<file path="src/rtl/px_pkg.sv">
// Shared definitions for the pixel conversion stage: mode encodings,
// luma weights and channel slicing helpers.
package px_pkg;

    typedef enum logic [1:0] {
        MODE_PASS   = 2'd0,
        MODE_AVG    = 2'd1,
        MODE_LUMA   = 2'd2,
        MODE_THRESH = 2'd3
    } mode_t;

    // Weights sum to 2**LUMA_SHIFT, so the shifted luma never exceeds full scale
    localparam int LUMA_WR    = 77;
    localparam int LUMA_WG    = 150;
    localparam int LUMA_WB    = 29;
    localparam int LUMA_SHIFT = 8;

    localparam int CH_R = 2;
    localparam int CH_G = 1;
    localparam int CH_B = 0;

    function automatic int chan_lsb(input int ch, input int pix_w);
        return ch * pix_w;
    endfunction

endpackage

</file>
<file path="src/rtl/pixel_convert_stage_if.sv">
// Input-FIFO read side and output-FIFO write side of the conversion stage.
interface pixel_convert_stage_if #(
    parameter int PIX_W = 8
);
    logic                 fifo_in_rd_en;
    logic [3*PIX_W-1:0]   fifo_in_dout;
    logic                 fifo_in_empty;
    logic                 fifo_out_wr_en;
    logic [3*PIX_W-1:0]   fifo_out_din;
    logic                 fifo_out_full;

    modport master (
        output fifo_in_rd_en,
        input  fifo_in_dout,
        input  fifo_in_empty,
        output fifo_out_wr_en,
        output fifo_out_din,
        input  fifo_out_full
    );

    modport slave (
        input  fifo_in_rd_en,
        output fifo_in_dout,
        output fifo_in_empty,
        input  fifo_out_wr_en,
        input  fifo_out_din,
        output fifo_out_full
    );
endinterface

</file>
<file path="src/rtl/pixel_convert_core.sv">
// Combinational per-pixel conversion: passthrough, average gray, luma gray
// or binary threshold on luma.
module pixel_convert_core
    import px_pkg::*;
#(
    parameter int PIX_W = 8
) (
    input  mode_t               mode,
    input  logic [PIX_W-1:0]    thresh,
    input  logic [3*PIX_W-1:0]  pix_in,
    output logic [3*PIX_W-1:0]  pix_out
);
    localparam int SUM_W = PIX_W + 2;
    localparam int ACC_W = PIX_W + 8;

    logic [PIX_W-1:0] r, g, b;
    logic [SUM_W-1:0] sum;
    logic [ACC_W-1:0] luma_acc;
    logic [PIX_W-1:0] avg, luma, gray;

    assign r = pix_in[chan_lsb(CH_R, PIX_W) +: PIX_W];
    assign g = pix_in[chan_lsb(CH_G, PIX_W) +: PIX_W];
    assign b = pix_in[chan_lsb(CH_B, PIX_W) +: PIX_W];

    // True division keeps the average exact for every input combination
    assign sum      = SUM_W'(r) + SUM_W'(g) + SUM_W'(b);
    assign avg      = PIX_W'(sum / SUM_W'(3));
    assign luma_acc = ACC_W'(LUMA_WR) * ACC_W'(r)
                    + ACC_W'(LUMA_WG) * ACC_W'(g)
                    + ACC_W'(LUMA_WB) * ACC_W'(b);
    assign luma     = PIX_W'(luma_acc >> LUMA_SHIFT);

    always_comb begin
        gray = '0;
        case (mode)
            MODE_AVG:    gray = avg;
            MODE_LUMA:   gray = luma;
            MODE_THRESH: gray = (luma >= thresh) ? '1 : '0;
            default:     gray = '0;
        endcase
    end

    genvar gi;
    generate
        for (gi = 0; gi < 3; gi++) begin : g_chan
            assign pix_out[gi*PIX_W +: PIX_W] =
                (mode == MODE_PASS) ? pix_in[gi*PIX_W +: PIX_W] : gray;
        end
    endgenerate

endmodule

</file>
<file path="src/rtl/pixel_convert_stage.sv">
// Two-stage streaming colour converter between an FWFT input FIFO and an
// output FIFO, with per-frame mode latching and frame-done signalling.
module pixel_convert_stage
    import px_pkg::*;
#(
    parameter int PIX_W        = 8,
    parameter int FRAME_PIXELS = 76800,
    parameter int CNT_W        = 17
) (
    input  logic                  clock,
    input  logic                  reset,
    input  logic [1:0]            mode,
    input  logic [PIX_W-1:0]      thresh,
    pixel_convert_stage_if.master fifo,
    output logic                  frame_done,
    output logic [CNT_W-1:0]      pixel_count
);
    logic                 s1_valid_reg, s2_valid_reg;
    logic [3*PIX_W-1:0]   s1_pix_reg, s2_pix_reg;
    mode_t                s1_mode_reg;
    logic [PIX_W-1:0]     s1_thresh_reg;
    logic                 s1_eof_reg, s2_eof_reg;
    mode_t                mode_lat_reg;
    logic [PIX_W-1:0]     thresh_lat_reg;
    logic [CNT_W-1:0]     count_reg;
    logic                 frame_done_reg;

    logic                 adv1, adv2, rd_en, wr_en;
    logic                 first_pix, last_pix;
    mode_t                mode_sel;
    logic [PIX_W-1:0]     thresh_sel;
    logic [3*PIX_W-1:0]   conv_pix;
    logic [CNT_W-1:0]     count_next;

    assign adv2  = !s2_valid_reg || !fifo.fifo_out_full;
    assign adv1  = !s1_valid_reg || adv2;
    assign rd_en = !reset && !fifo.fifo_in_empty && adv1;
    assign wr_en = !reset && s2_valid_reg && !fifo.fifo_out_full;

    assign first_pix  = (count_reg == '0);
    assign last_pix   = (count_reg == CNT_W'(FRAME_PIXELS - 1));
    assign count_next = last_pix ? '0 : count_reg + CNT_W'(1);

    // The first pixel of a frame already uses the freshly sampled settings
    assign mode_sel   = first_pix ? mode_t'(mode) : mode_lat_reg;
    assign thresh_sel = first_pix ? thresh : thresh_lat_reg;

    always_ff @(posedge clock or posedge reset) begin
        if (reset) begin
            s1_valid_reg   <= 1'b0;
            s1_pix_reg     <= '0;
            s1_mode_reg    <= MODE_PASS;
            s1_thresh_reg  <= '0;
            s1_eof_reg     <= 1'b0;
            mode_lat_reg   <= MODE_PASS;
            thresh_lat_reg <= '0;
            count_reg      <= '0;
        end else begin
            if (adv1) begin
                s1_valid_reg <= rd_en;
            end
            if (rd_en) begin
                s1_pix_reg    <= fifo.fifo_in_dout;
                s1_mode_reg   <= mode_sel;
                s1_thresh_reg <= thresh_sel;
                s1_eof_reg    <= last_pix;
                count_reg     <= count_next;
                if (first_pix) begin
                    mode_lat_reg   <= mode_sel;
                    thresh_lat_reg <= thresh_sel;
                end
            end
        end
    end

    pixel_convert_core #(
        .PIX_W (PIX_W)
    ) u_core (
        .mode    (s1_mode_reg),
        .thresh  (s1_thresh_reg),
        .pix_in  (s1_pix_reg),
        .pix_out (conv_pix)
    );

    always_ff @(posedge clock or posedge reset) begin
        if (reset) begin
            s2_valid_reg   <= 1'b0;
            s2_pix_reg     <= '0;
            s2_eof_reg     <= 1'b0;
            frame_done_reg <= 1'b0;
        end else begin
            if (adv2) begin
                s2_valid_reg <= s1_valid_reg;
                if (s1_valid_reg) begin
                    s2_pix_reg <= conv_pix;
                    s2_eof_reg <= s1_eof_reg;
                end
            end
            frame_done_reg <= wr_en && s2_eof_reg;
        end
    end

    assign fifo.fifo_in_rd_en  = rd_en;
    assign fifo.fifo_out_wr_en = wr_en;
    assign fifo.fifo_out_din   = s2_pix_reg;
    assign frame_done          = frame_done_reg;
    assign pixel_count         = count_reg;

endmodule

</file>
<file path="src/flat_wrapper.sv">
// flat-port wrapper written by rule: the top's interface ports become plain ports
module pixel_convert_stage_flat import px_pkg::*;
#(
    parameter int PIX_W        = 8,
    parameter int FRAME_PIXELS = 76800,
    parameter int CNT_W        = 17
)
  (clock, reset, mode, thresh, frame_done, pixel_count, fifo_fifo_in_rd_en, fifo_fifo_in_dout, fifo_fifo_in_empty, fifo_fifo_out_wr_en, fifo_fifo_out_din, fifo_fifo_out_full);
  pixel_convert_stage_if #(.PIX_W(PIX_W)) fifo_i ();
  input  logic clock;
  input  logic reset;
  input  logic [1:0] mode;
  input  logic [PIX_W-1:0] thresh;
  output logic frame_done;
  output logic [CNT_W-1:0] pixel_count;
  output wire logic [$bits(fifo_i.fifo_in_rd_en)-1:0] fifo_fifo_in_rd_en;
  input wire logic [$bits(fifo_i.fifo_in_dout)-1:0] fifo_fifo_in_dout;
  input wire logic [$bits(fifo_i.fifo_in_empty)-1:0] fifo_fifo_in_empty;
  output wire logic [$bits(fifo_i.fifo_out_wr_en)-1:0] fifo_fifo_out_wr_en;
  output wire logic [$bits(fifo_i.fifo_out_din)-1:0] fifo_fifo_out_din;
  input wire logic [$bits(fifo_i.fifo_out_full)-1:0] fifo_fifo_out_full;
  assign fifo_fifo_in_rd_en = fifo_i.fifo_in_rd_en;
  assign fifo_i.fifo_in_dout = fifo_fifo_in_dout;
  assign fifo_i.fifo_in_empty = fifo_fifo_in_empty;
  assign fifo_fifo_out_wr_en = fifo_i.fifo_out_wr_en;
  assign fifo_fifo_out_din = fifo_i.fifo_out_din;
  assign fifo_i.fifo_out_full = fifo_fifo_out_full;
  pixel_convert_stage #(.PIX_W(PIX_W), .FRAME_PIXELS(FRAME_PIXELS), .CNT_W(CNT_W)) u_core (.clock(clock), .reset(reset), .mode(mode), .thresh(thresh), .fifo(fifo_i), .frame_done(frame_done), .pixel_count(pixel_count));
endmodule
</file>
<file path="config.mk">
export PLATFORM = asap7
export DESIGN_NAME = pixel_convert_stage_flat
export DESIGN_NICKNAME = d
export VERILOG_FILES = /design/src/rtl/px_pkg.sv /design/src/rtl/pixel_convert_stage_if.sv /design/src/rtl/pixel_convert_core.sv /design/src/rtl/pixel_convert_stage.sv /design/src/flat_wrapper.sv
export SDC_FILE = /design/constraint.sdc
export NUM_CORES = 1
export LEC_CHECK = 0
export ABC_AREA = 0
export BUFFER_PORTS_ARGS = -buffer_cell BUFx2_ASAP7_75t_R
export CORE_UTILIZATION = 30
export CORNER = TC
export DETAILED_ROUTE_END_ITERATION = 16
export HOLD_SLACK_MARGIN = 5.0
export SYNTH_ARGS = -nofsm -noshare
export SYNTH_HDL_FRONTEND = slang
export SYNTH_SLANG_ARGS = --single-unit
</file>
<file path="constraint.sdc">
# times in ps, capacitances in fF
create_clock -name clock -period 1350 [get_ports clock]
set_clock_uncertainty 5 [all_clocks]
set_input_delay 270 -clock clock [delete_from_list [all_inputs] [get_ports clock]]
set_output_delay 270 -clock clock [all_outputs]
set_load 0.5 [all_outputs]
</file>
==> impl_metrics.py, run 1 <==
metrics = {
    "run_status": {
        "run_status": "complete, no violations",
    },
    "synthesis": {
        "total_standard_cell_area_after_synthesis_um2": 132,
        "yosysWarnings": 1,
        "synth_xor_area_frac": 0.126,
        "synth-seq-area-share": 0.258,
        "yosys.area_share.simple": 0.185,
        "ys.flop_type": "DFFASRHQNx1_ASAP7_75t_R",
        "netlist.top_cell.by_area": "DFFASRHQNx1_ASAP7_75t_R",
        "synthAdderAreaFrac": 0.123,
        "synth_area_per_cell_um2": 0.133,
        "yosys-top-cells-area": "DFFASRHQNx1_ASAP7_75t_R, FAx1_ASAP7_75t_R, XNOR2x2_ASAP7_75t_R",
        "main_combinational_cell_family_by_area_after_synthesis": "compound AO/OA/AOI/OAI gates",
        "netlist-cell-type-count": 45,
        "synth_compound_area_frac": 0.230,
        "synthArstFlopShare": 1.00,
        "netlist_instances": 996,
        "synth_top_area_share": 0.258,
        "ys_seq_elements": 90,
    },
    "critical_path": {
        "critPathArrivalTime_ps": 1307,
        "cp_max_fo": 12,
        "worst_path_max_delay_cell": "FAx1_ASAP7_75t_R",
        "start_kind": "register",
        "crit_path_start": "u_core.s1_pix_reg[11]",
        "cp_common_cell": "FAx1_ASAP7_75t_R",
        "worstPathRequired_ps": 1397,
        "worstSetupPathType": "register to register",
        "critPathCaptureType": "register",
        "crit_path_max_incr_delay_ps": 118,
        "r2r_start": "u_core.s1_pix_reg[11]",
    },
    "floorplanning": {
        "die-width_um": 23.0,
        "coreArea_um2": 436,
        "die_h_um": 23.0,
        "initial_core_utilization": 0.304,
        "die_area_um2": 529,
        "core.rowCount": 77,
        "io_pins": 82,
    },
    "sta": {
        "rsz0062_at_grt": "no",
        "finalSetupTns_ps": 0,
        "fin_crit_sh": 0.934,
        "least_margin_pin_slew_ps": 200,
        "relSlewSlack": 0.374,
        "final_hold_viol_count": 0,
        "maxClockFrequency_mhz": 793,
        "final_max_slew_viol_count": 0,
        "number_of_failing_setup_endpoints_in_the_final_timing_report": 0,
        "layout_min_cycle_time_ps": 1261,
    },
    "clock_tree": {
        "cts-resized-gates": 0,
        "numCtsBuffers": 9,
        "tritoncts": "built",
        "htree_levels": 3,
        "path_clk_slew_ps": 33,
        "cts_setup_buffers": 0,
        "root_buffer": "BUFx4_ASAP7_75t_R",
        "cts_buffer_depth": 2,
        "clock_sinks": 90,
        "cts_hold_buffers": 0,
        "insertion_delay_ps": 71,
    },
    "placed_design": {
        "port_buffers": 81,
        "dp_hpwl_um": 2360,
        "final_wtd_congestion": 0.578,
    },
    "detailed_routing": {
        "drc": 0,
        "routed_wirelength_um": 2980,
        "first_iter_violations": 233,
        "drt_first_pass_iters": 4,
        "ant_nets": 0,
        "drt-wirelength-per-cell_um": 2.28,
        "vias": 9261,
        "routed_via_density": 7.10,
    },
    "hold_path": {
        "worst_hold_path_type": "register to register",
        "launch_point_of_the_worst_hold_path": "u_core.s2_eof_reg",
    },
    "finish": {
        "fin_nets": 1246,
        "diodes": 0,
        "final_layout_size_suffix_gt1_frac": 0.393,
        "area.growth.synth_to_final_pct": 10.6,
    },
    "grt": {
        "globalRouteTotalUtil": 0.0691,
        "grt_max_degree": 47,
        "grt_first_pass_wirelength_um": 4640,
        "grt_overflow": 0,
        "via_count_of_the_first_global_routing_pass": 8478,
    },
    "job": {
        "drv_cap": 0,
    },
}
[stage by stage]
stage          utilization  cells  hold WS, ps  cell area (um^2)  setup WS [ps]
2_1_floorplan            -   1085         49.5               136            161
3_3_place_gp         0.330   1287         51.2               144           83.5
3_5_place_dp         0.330   1287         52.4               144           63.2
4_1_cts              0.336   1303         51.3               146           55.4
5_1_grt              0.336   1304         53.6               146           34.8
6_report             0.336   1304         51.3               146           89.4
[layout by cell type (no fill, tap or decap), types with 2 or more instances in the layout]
cell                       n
OR3x1_ASAP7_75t_R         23
AND2x2_ASAP7_75t_R        46
XNOR2x1_ASAP7_75t_R        5
FAx1_ASAP7_75t_R          63
AO221x1_ASAP7_75t_R        9
INVx2_ASAP7_75t_R          3
OAI21x1_ASAP7_75t_R       20
AND4x1_ASAP7_75t_R        11
INVx1_ASAP7_75t_R        143
DFFASRHQNx1_ASAP7_75t_R   90
OA31x2_ASAP7_75t_R        16
XOR2x2_ASAP7_75t_R        28
AO32x1_ASAP7_75t_R         4
BUFx3_ASAP7_75t_R         15
OA21x2_ASAP7_75t_R        61
NAND2x1_ASAP7_75t_R       68
INVx4_ASAP7_75t_R          2
AO22x1_ASAP7_75t_R         7
OR4x1_ASAP7_75t_R          7
AOI21x1_ASAP7_75t_R       21
AOI22x1_ASAP7_75t_R        7
BUFx4_ASAP7_75t_R          9
AOI211x1_ASAP7_75t_R       9
NOR2x1_ASAP7_75t_R        39
OA211x2_ASAP7_75t_R       26
OR2x2_ASAP7_75t_R         46
TIEHIx1_ASAP7_75t_R       90
OAI22x1_ASAP7_75t_R        4
AO21x2_ASAP7_75t_R         2
MAJx2_ASAP7_75t_R         26
BUFx2_ASAP7_75t_R         81
OA22x2_ASAP7_75t_R         5
XNOR2x2_ASAP7_75t_R       69
AO21x1_ASAP7_75t_R        42
AND3x1_ASAP7_75t_R        29
OR5x1_ASAP7_75t_R          3
AO211x2_ASAP7_75t_R        6
INVx3_ASAP7_75t_R          2
[worst paths after layout]
path	depth (start not counted)	endpoint	slack, ps
setup / recovery	32	u_core.fifo.fifo_out_din[7]	89
hold reg to reg	1	u_core.s2_eof_reg	51
max in group asynchronous	3	u_core.s1_pix_reg[18]	971
setup reg to reg	32	u_core.fifo.fifo_out_din[7]	89
hold / removal	1	u_core.s2_eof_reg	51
min in group asynchronous	2	u_core.s1_eof_reg	224
[synth_stat cells, types with 2 or more instances]
| cell | count |
|---|---|
| INVx1_ASAP7_75t_R | 144 |
| DFFASRHQNx1_ASAP7_75t_R | 90 |
| XNOR2x2_ASAP7_75t_R | 69 |
| NAND2x1_ASAP7_75t_R | 68 |
| FAx1_ASAP7_75t_R | 63 |
| OA21x2_ASAP7_75t_R | 61 |
| AND2x2_ASAP7_75t_R | 46 |
| OR2x2_ASAP7_75t_R | 46 |
| AO21x1_ASAP7_75t_R | 42 |
| BUFx2_ASAP7_75t_R | 39 |
| NOR2x1_ASAP7_75t_R | 39 |
| AND3x1_ASAP7_75t_R | 29 |
| XOR2x2_ASAP7_75t_R | 28 |
| MAJx2_ASAP7_75t_R | 26 |
| OA211x2_ASAP7_75t_R | 26 |
| OR3x1_ASAP7_75t_R | 23 |
| AOI21x1_ASAP7_75t_R | 21 |
| OAI21x1_ASAP7_75t_R | 20 |
| OA31x2_ASAP7_75t_R | 16 |
| AND4x1_ASAP7_75t_R | 11 |
| AO221x1_ASAP7_75t_R | 9 |
| AOI211x1_ASAP7_75t_R | 9 |
| AO22x1_ASAP7_75t_R | 7 |
| AOI22x1_ASAP7_75t_R | 7 |
| OR4x1_ASAP7_75t_R | 7 |
| AO211x2_ASAP7_75t_R | 6 |
| BUFx6f_ASAP7_75t_R | 5 |
| OA22x2_ASAP7_75t_R | 5 |
| XNOR2x1_ASAP7_75t_R | 5 |
| AO32x1_ASAP7_75t_R | 4 |
| OAI22x1_ASAP7_75t_R | 4 |
| BUFx3_ASAP7_75t_R | 3 |
| INVx2_ASAP7_75t_R | 3 |
| OR5x1_ASAP7_75t_R | 3 |
| AO21x2_ASAP7_75t_R | 2 |
[layout make-up]
class	count	area, um^2
clock buffers	11	1.30
clock inverters	5	0.948
fillers	2010	289
inverters	148	6.58
multi-input cells	710	87.7
flip-flops and latches	90	34.1
well taps	154	4.49
tie cells	90	3.94
repair buffers	96	7.22
[metal layers]
metal	vias up	global-route usage	wire (um)
M2	5406	0.156	1130
M6	0	0	0
M3	414	0.147	1550
M1	3362	-	-
M5	0	0.0200	98
M4	79	0.0128	203
M7	-	0	0
[kinds of logic (layout without fill, tap and decap cells)]
kind of cell | after synthesis | count (layout)
flip-flops | 90 | 90
buffers and inverters | 195 | 260
adder cells (fa/ha/maj) | 89 | 89
AO/OA/AOI/OAI | 244 | 244
XOR/XNOR | 103 | 103
AND/OR/NAND/NOR | 274 | 274
other | 1 | 90
[critical path: cells and delay by family (launching register included)]
family	cells	cell delay, ps
flip-flops	1	94
AND/OR/NAND/NOR	3	79
XOR/XNOR	5	181
buffers and inverters	9	208
adder cells (fa/ha/maj)	11	508
AO/OA/AOI/OAI	4	158
Power of run 1 is left out: the tool's default activity adds up to more than one toggle a clock period on the data nets, which glitch-free logic cannot reach.
==> run 2, diff against run 1 <==
--- a/config.mk
+++ b/config.mk
@@ -7,10 +7,12 @@
 export LEC_CHECK = 0
 export ABC_AREA = 0
 export BUFFER_PORTS_ARGS = -buffer_cell BUFx2_ASAP7_75t_R
-export CORE_UTILIZATION = 30
+export CORE_UTILIZATION = 60
 export CORNER = TC
 export DETAILED_ROUTE_END_ITERATION = 16
 export HOLD_SLACK_MARGIN = 5.0
+export MAX_ROUTING_LAYER = M5
+export PLACE_DENSITY = 0.82
 export SYNTH_ARGS = -nofsm -noshare
 export SYNTH_HDL_FRONTEND = slang
 export SYNTH_SLANG_ARGS = --single-unit
==> run 2 against run 1 <==
  * Count of clock-buffer cells in the layout decreased by 1
  * Global-route usage up 8.2 points
  * Flip-flop and latch count unchanged
  * Routed wire length down 10%
  * First-iteration DRC count is 10% higher
  * Design area down 1.1%
  * Sequential share of layout area is 0.27 points higher
  * Non-clock buffer count is 3 lower
  * Maximum frequency decreased by 0.97%
  * Cell count is 3.8% lower
  * Utilization increased by 33 points
  * Critical path type unchanged
  * Largest cell class unchanged
==> impl_metrics.py, run 2 (synthesis results as in run 1) <==
metrics = {
    "detailed_routing": {
        "ant_nets": 0,
        "routed_wirelength_um": 2670,
        "routed-wl-m3_um": 1420,
        "m2Wirelength_um": 859,
        "drc": 0,
        "drt_first_pass_iters": 4,
        "vias": 9345,
        "drt-wirelength-per-cell_um": 2.13,
        "first_iter_violations": 257,
        "routed_via_density": 7.45,
        "detailroute.wirelength.m4_um": 296,
    },
    "critical_path": {
        "cp_common_cell": "FAx1_ASAP7_75t_R",
        "worstSetupPathType": "register to register",
        "critPathCaptureType": "register",
        "r2r_slack_ps": 77,
        "worstReg2RegEnd": "u_core.fifo.fifo_out_din[19]",
        "start_kind": "register",
        "r2r_start": "u_core.s1_pix_reg[11]",
        "worst_path_max_delay_cell": "FAx1_ASAP7_75t_R",
        "critPathArrivalTime_ps": 1319,
        "worstPathRequired_ps": 1396,
        "worst_r2r_path_depth": 28,
        "crit_path_max_incr_delay_ps": 121,
        "cp_max_fo": 12,
    },
    "grt": {
        "grt_overflow": 0,
        "m4_usage": 0.0235,
        "globalRouteTotalUtil": 0.151,
        "grt_first_pass_wirelength_um": 4240,
        "m3_usage_grt": 0.251,
        "grt_max_degree": 71,
        "grtUsagem2": 0.261,
        "grt_most_used_layer": "M2",
        "via_count_of_the_first_global_routing_pass": 8565,
    },
    "run_status": {
        "run_status": "complete, no violations",
    },
    "floorplanning": {
        "io_pins": 82,
        "core.rowCount": 54,
        "die_h_um": 16.8,
        "coreArea_um2": 216,
        "die_area_um2": 284,
        "die-width_um": 16.8,
        "initial_core_utilization": 0.613,
    },
    "hold_path": {
        "launch_point_of_the_worst_hold_path": "u_core.s1_eof_reg",
        "hold-path-cell-count": 1,
        "min_delay_worst_endpoint": "u_core.s1_eof_reg",
        "worst_hold_path_type": "register to register",
    },
    "placed_design": {
        "port_buffers": 81,
        "final_wtd_congestion": 0.663,
        "dp_hpwl_um": 2120,
    },
    "clock_tree": {
        "root_buffer": "BUFx4_ASAP7_75t_R",
        "tritoncts": "built",
        "cts_buffer_depth": 2,
        "clock_sinks": 90,
        "cts_hold_buffers": 0,
        "numCtsBuffers": 9,
        "insertion_delay_ps": 71,
        "htree_levels": 3,
        "path_clk_slew_ps": 31,
    },
    "sta": {
        "number_of_failing_setup_endpoints_in_the_final_timing_report": 0,
        "maxClockFrequency_mhz": 786,
        "relSlewSlack": 0.311,
        "layout_min_cycle_time_ps": 1273,
        "final_hold_viol_count": 0,
        "final_max_slew_viol_count": 0,
        "rsz0062_at_grt": "no",
        "finalSetupTns_ps": 0,
        "fin_crit_sh": 0.943,
        "least_margin_pin_slew_ps": 221,
    },
    "finish": {
        "layout_common_cells": "INVx1_ASAP7_75t_R, DFFASRHQNx1_ASAP7_75t_R, TIEHIx1_ASAP7_75t_R",
        "layout_commonest_cell": "INVx1_ASAP7_75t_R",
        "area.sequential_um2": 34.1,
        "layout.filler_cells": 1108,
        "final_layout_size_suffix_gt1_frac": 0.391,
        "diodes": 0,
        "footprint_of_the_multi_input_gates_um2": 87.7,
        "fin_nets": 1243,
        "area.growth.synth_to_final_pct": 9.35,
    },
    "job": {
        "drv_cap": 0,
    },
}
run 2: cell types whose count changed in the layout (fill, tap and decap cells not counted), sizes merged:
cell | previous run | this run
INV | 151 | 152
BUF | 107 | 103
run 2: repair_timing:
| action | in CTS | in global routing |
|---|---|---|
| endpoints found under the setup margin | 0 | 14 |
| setup buffers | 0 | 2 |
| gates resized for setup | 0 | 0 |
run 2: how the worst max path moves through the flow:
| stage | startpoint | end | slack (ps) | cells after the start |
|---|---|---|---|---|
| final | u_core.s1_pix_reg[11] | u_core.fifo.fifo_out_din[19] | 77 | 28 |
| after global routing | u_core.s1_pix_reg[11] | u_core.fifo.fifo_out_din[19] | 17 | 28 |
| after CTS | u_core.s1_pix_reg[11] | u_core.fifo.fifo_out_din[15] | 40 | 27 |
| after detailed placement | u_core.s1_pix_reg[11] | u_core.fifo.fifo_out_din[15] | 51 | 27 |
| after global placement | u_core.s1_pix_reg[11] | u_core.fifo.fifo_out_din[19] | 77 | 27 |
| after floorplan | u_core.s1_pix_reg[10] | u_core.fifo.fifo_out_din[0] | 161 | 33 |
run 2: worst max-delay path, delay by kind of cell (launching register included):
family,cells,cell delay (ps)
fa+ha+maj,11,616
buf+inv,7,162
compound gates,4,160
xor+xnor,3,118
flops,1,109
simple gates,3,78
run 2: layout make-up:
class | count | area share
Clock buffer | 10 | 0.00756
Tap cell | 108 | 0.0218
Sequential cell | 90 | 0.236
Clock inverter | 6 | 0.00746
Tie cell | 90 | 0.0272
Multi-Input combinational cell | 710 | 0.606
Timing Repair Buffer | 93 | 0.0481
Inverter | 148 | 0.0455
run 2: layer usage:
metal	part of all wire	up-vias
M7	0	-
M6	0	0
M5	0.033	0
M4	0.11	100
M3	0.53	629
M2	0.32	5266
M1	-	3350
run 2: stage by stage:
stage / util / setup slack (ps) / area, um^2 / hold WS (ps) / cells
finish: 0.670 / 77.1 / 145 / 50.7 / 1255
global route: 0.670 / 17.4 / 145 / 51.4 / 1255
CTS: 0.670 / 40.4 / 144 / 50.6 / 1253
detailed placement: 0.659 / 50.6 / 142 / 51.9 / 1237
global placement: 0.659 / 77.3 / 142 / 51.2 / 1237
floorplan: - / 161 / 136 / 49.5 / 1085
Power of run 2 is left out for the same reason.
==> run 3, diff against run 2 <==
==> constraint.sdc (replaced) <==
# times in ps, capacitances in fF
create_clock -name clock -period 1289 [get_ports clock]
set_clock_uncertainty 5 [all_clocks]
set_input_delay 257.8 -clock clock [delete_from_list [all_inputs] [get_ports clock]]
set_output_delay 257.8 -clock clock [all_outputs]
set_load 0.5 [all_outputs]
==> run 3 against run 2 <==
  * Highest routed layer unchanged
  * Global-route usage grew 0.34 points
  * Maximum frequency grew 3.4%
  * Critical path depth increased by 3
  * Die area is the same
  * Design area about the same
  * Worst hold slack got worse by 1.1 ps
  * Cell count up 0.48%
  * Register-to-register slack lost 19 ps
  * Largest cell class unchanged
  * Routed wire length grew 2.2%
==> impl_metrics.py, run 3 (synthesis results as in run 1) <==
metrics = {
    "run_status": {
        "run_status": "complete, no violations",
    },
    "detailed_routing": {
        "routed_via_density": 7.34,
        "drt-wirelength-per-cell_um": 2.16,
        "drc": 0,
        "ant_nets": 0,
        "vias": 9259,
        "drt_first_pass_iters": 4,
        "first_iter_violations": 270,
        "routed_wirelength_um": 2730,
    },
    "critical_path": {
        "worst_r2r_path_depth": 31,
        "worst_path_dominant_cell_family": "adder cells",
        "capture_point_of_the_critical_path": "u_core.fifo.fifo_out_din[7]",
        "crit_path_start": "u_core.s1_pix_reg[9]",
        "crit_path_max_incr_delay_ps": 118,
        "path_buf_inv": 8,
        "worstSetupPathType": "register to register",
        "critPathCaptureType": "register",
        "start_kind": "register",
        "worst_path_max_delay_cell": "FAx1_ASAP7_75t_R",
        "cp_max_fo": 12,
        "worstPathRequired_ps": 1336,
        "cp.depth": 31,
        "critPathArrivalTime_ps": 1278,
        "worstReg2RegEnd": "u_core.fifo.fifo_out_din[7]",
        "r2r_slack_ps": 58,
        "r2r_start": "u_core.s1_pix_reg[9]",
        "cp_common_cell": "FAx1_ASAP7_75t_R",
    },
    "clock_tree": {
        "tritoncts": "built",
        "root_buffer": "BUFx4_ASAP7_75t_R",
        "insertion_delay_ps": 70,
        "cts_setup_buffers": 0,
        "path_clk_slew_ps": 33,
        "htree_levels": 3,
        "cts_buffer_depth": 2,
        "cts-resized-gates": 0,
        "clock_sinks": 90,
        "cts_hold_buffers": 0,
        "numCtsBuffers": 9,
    },
    "finish": {
        "layout.filler_cells": 1146,
        "diodes": 0,
        "fin_nets": 1249,
        "layout.core_utilization": 0.671,
        "area.growth.synth_to_final_pct": 9.44,
        "final_layout_size_suffix_gt1_frac": 0.395,
        "layout_common_cells": "INVx1_ASAP7_75t_R, DFFASRHQNx1_ASAP7_75t_R, TIEHIx1_ASAP7_75t_R",
        "layout_commonest_cell": "INVx1_ASAP7_75t_R",
    },
    "placed_design": {
        "final_wtd_congestion": 0.648,
        "port_buffers": 81,
        "dp_hpwl_um": 2190,
    },
    "sta": {
        "final_max_slew_viol_count": 0,
        "maxClockFrequency_mhz": 812,
        "finalSetupTns_ps": 0,
        "number_of_failing_setup_endpoints_in_the_final_timing_report": 0,
        "relSlewSlack": 0.256,
        "final_hold_viol_count": 0,
        "rsz0062_at_grt": "no",
        "fin_crit_sh": 0.955,
        "layout_min_cycle_time_ps": 1231,
        "least_margin_pin_slew_ps": 238,
    },
    "grt": {
        "grt_first_pass_wirelength_um": 4320,
        "globalRouteTotalUtil": 0.155,
        "grt_overflow": 0,
        "grt_max_degree": 70,
        "via_count_of_the_first_global_routing_pass": 8675,
    },
    "floorplanning": {
        "core.rowCount": 54,
        "die_area_um2": 284,
        "coreArea_um2": 216,
        "die-width_um": 16.8,
        "initial_core_utilization": 0.613,
        "die_h_um": 16.8,
        "io_pins": 82,
    },
    "hold_path": {
        "worst_hold_path_type": "register to register",
        "hold-path-cell-count": 1,
    },
    "job": {
        "drv_cap": 0,
    },
}
-- run 3: cell types whose count changed in the layout (fill, tap and decap cells not counted), sizes merged --
cell / change
CKINVDC: -1
INV: +1
BUF: +6
-- run 3: cell type report --
cell class / count / area [um^2] / area share
clock inverters: 6 / 0.773 / 0.00534
tie cells: 90 / 3.94 / 0.0272
clock buffers: 10 / 0.991 / 0.00685
multi-input cells: 710 / 87.7 / 0.606
well taps: 108 / 3.15 / 0.0218
repair buffers: 99 / 7.48 / 0.0517
inverters: 148 / 6.58 / 0.0454
flip-flops and latches: 90 / 34.1 / 0.236
-- run 3: worst min path at each step --
stage	to	slack, ps	start
5_1_grt	u_core.fifo.fifo_out_din[4]	53	u_core.fifo.fifo_out_din[4]
4_1_cts	u_core.s1_eof_reg	50	u_core.s1_eof_reg
2_1_floorplan	u_core.s1_eof_reg	50	u_core.s1_eof_reg
3_3_place_gp	u_core.s1_eof_reg	51	u_core.s1_eof_reg
6_report	u_core.s1_eof_reg	50	u_core.s1_eof_reg
3_5_place_dp	u_core.s1_eof_reg	52	u_core.s1_eof_reg
-- run 3: worst reg2reg max path: cells and delay by family, from the launching register on --
family          cells  stage delay, ps
xor+xnor            5             197
compound gates      4             167
simple gates        3              79
fa+ha+maj          11             501
flops               1             102
buf+inv             8             166
-- run 3: through the flow --
stage / setup WS (ps) / cells / hold slack [ps] / area [um^2]
after floorplan: 99.9 / 1085 / 49.5 / 136
after global placement: 51.4 / 1242 / 51.1 / 143
after detailed placement: 28.3 / 1242 / 51.6 / 143
after CTS: 23.0 / 1258 / 50.4 / 144
after global routing: 11.3 / 1261 / 52.9 / 145
final: 58.1 / 1261 / 49.6 / 145
-- run 3: metal layers --
metal | global-route usage | vias to the layer above | routed length, um
M1 | - | 3365 | -
M2 | 0.258 | 5207 | 860
M3 | 0.261 | 586 | 1460
M4 | 0.0241 | 101 | 307
M5 | 0.0327 | 0 | 101
M6 | - | 0 | 0
M7 | - | - | 0
Power of run 3 is left out for the same reason.
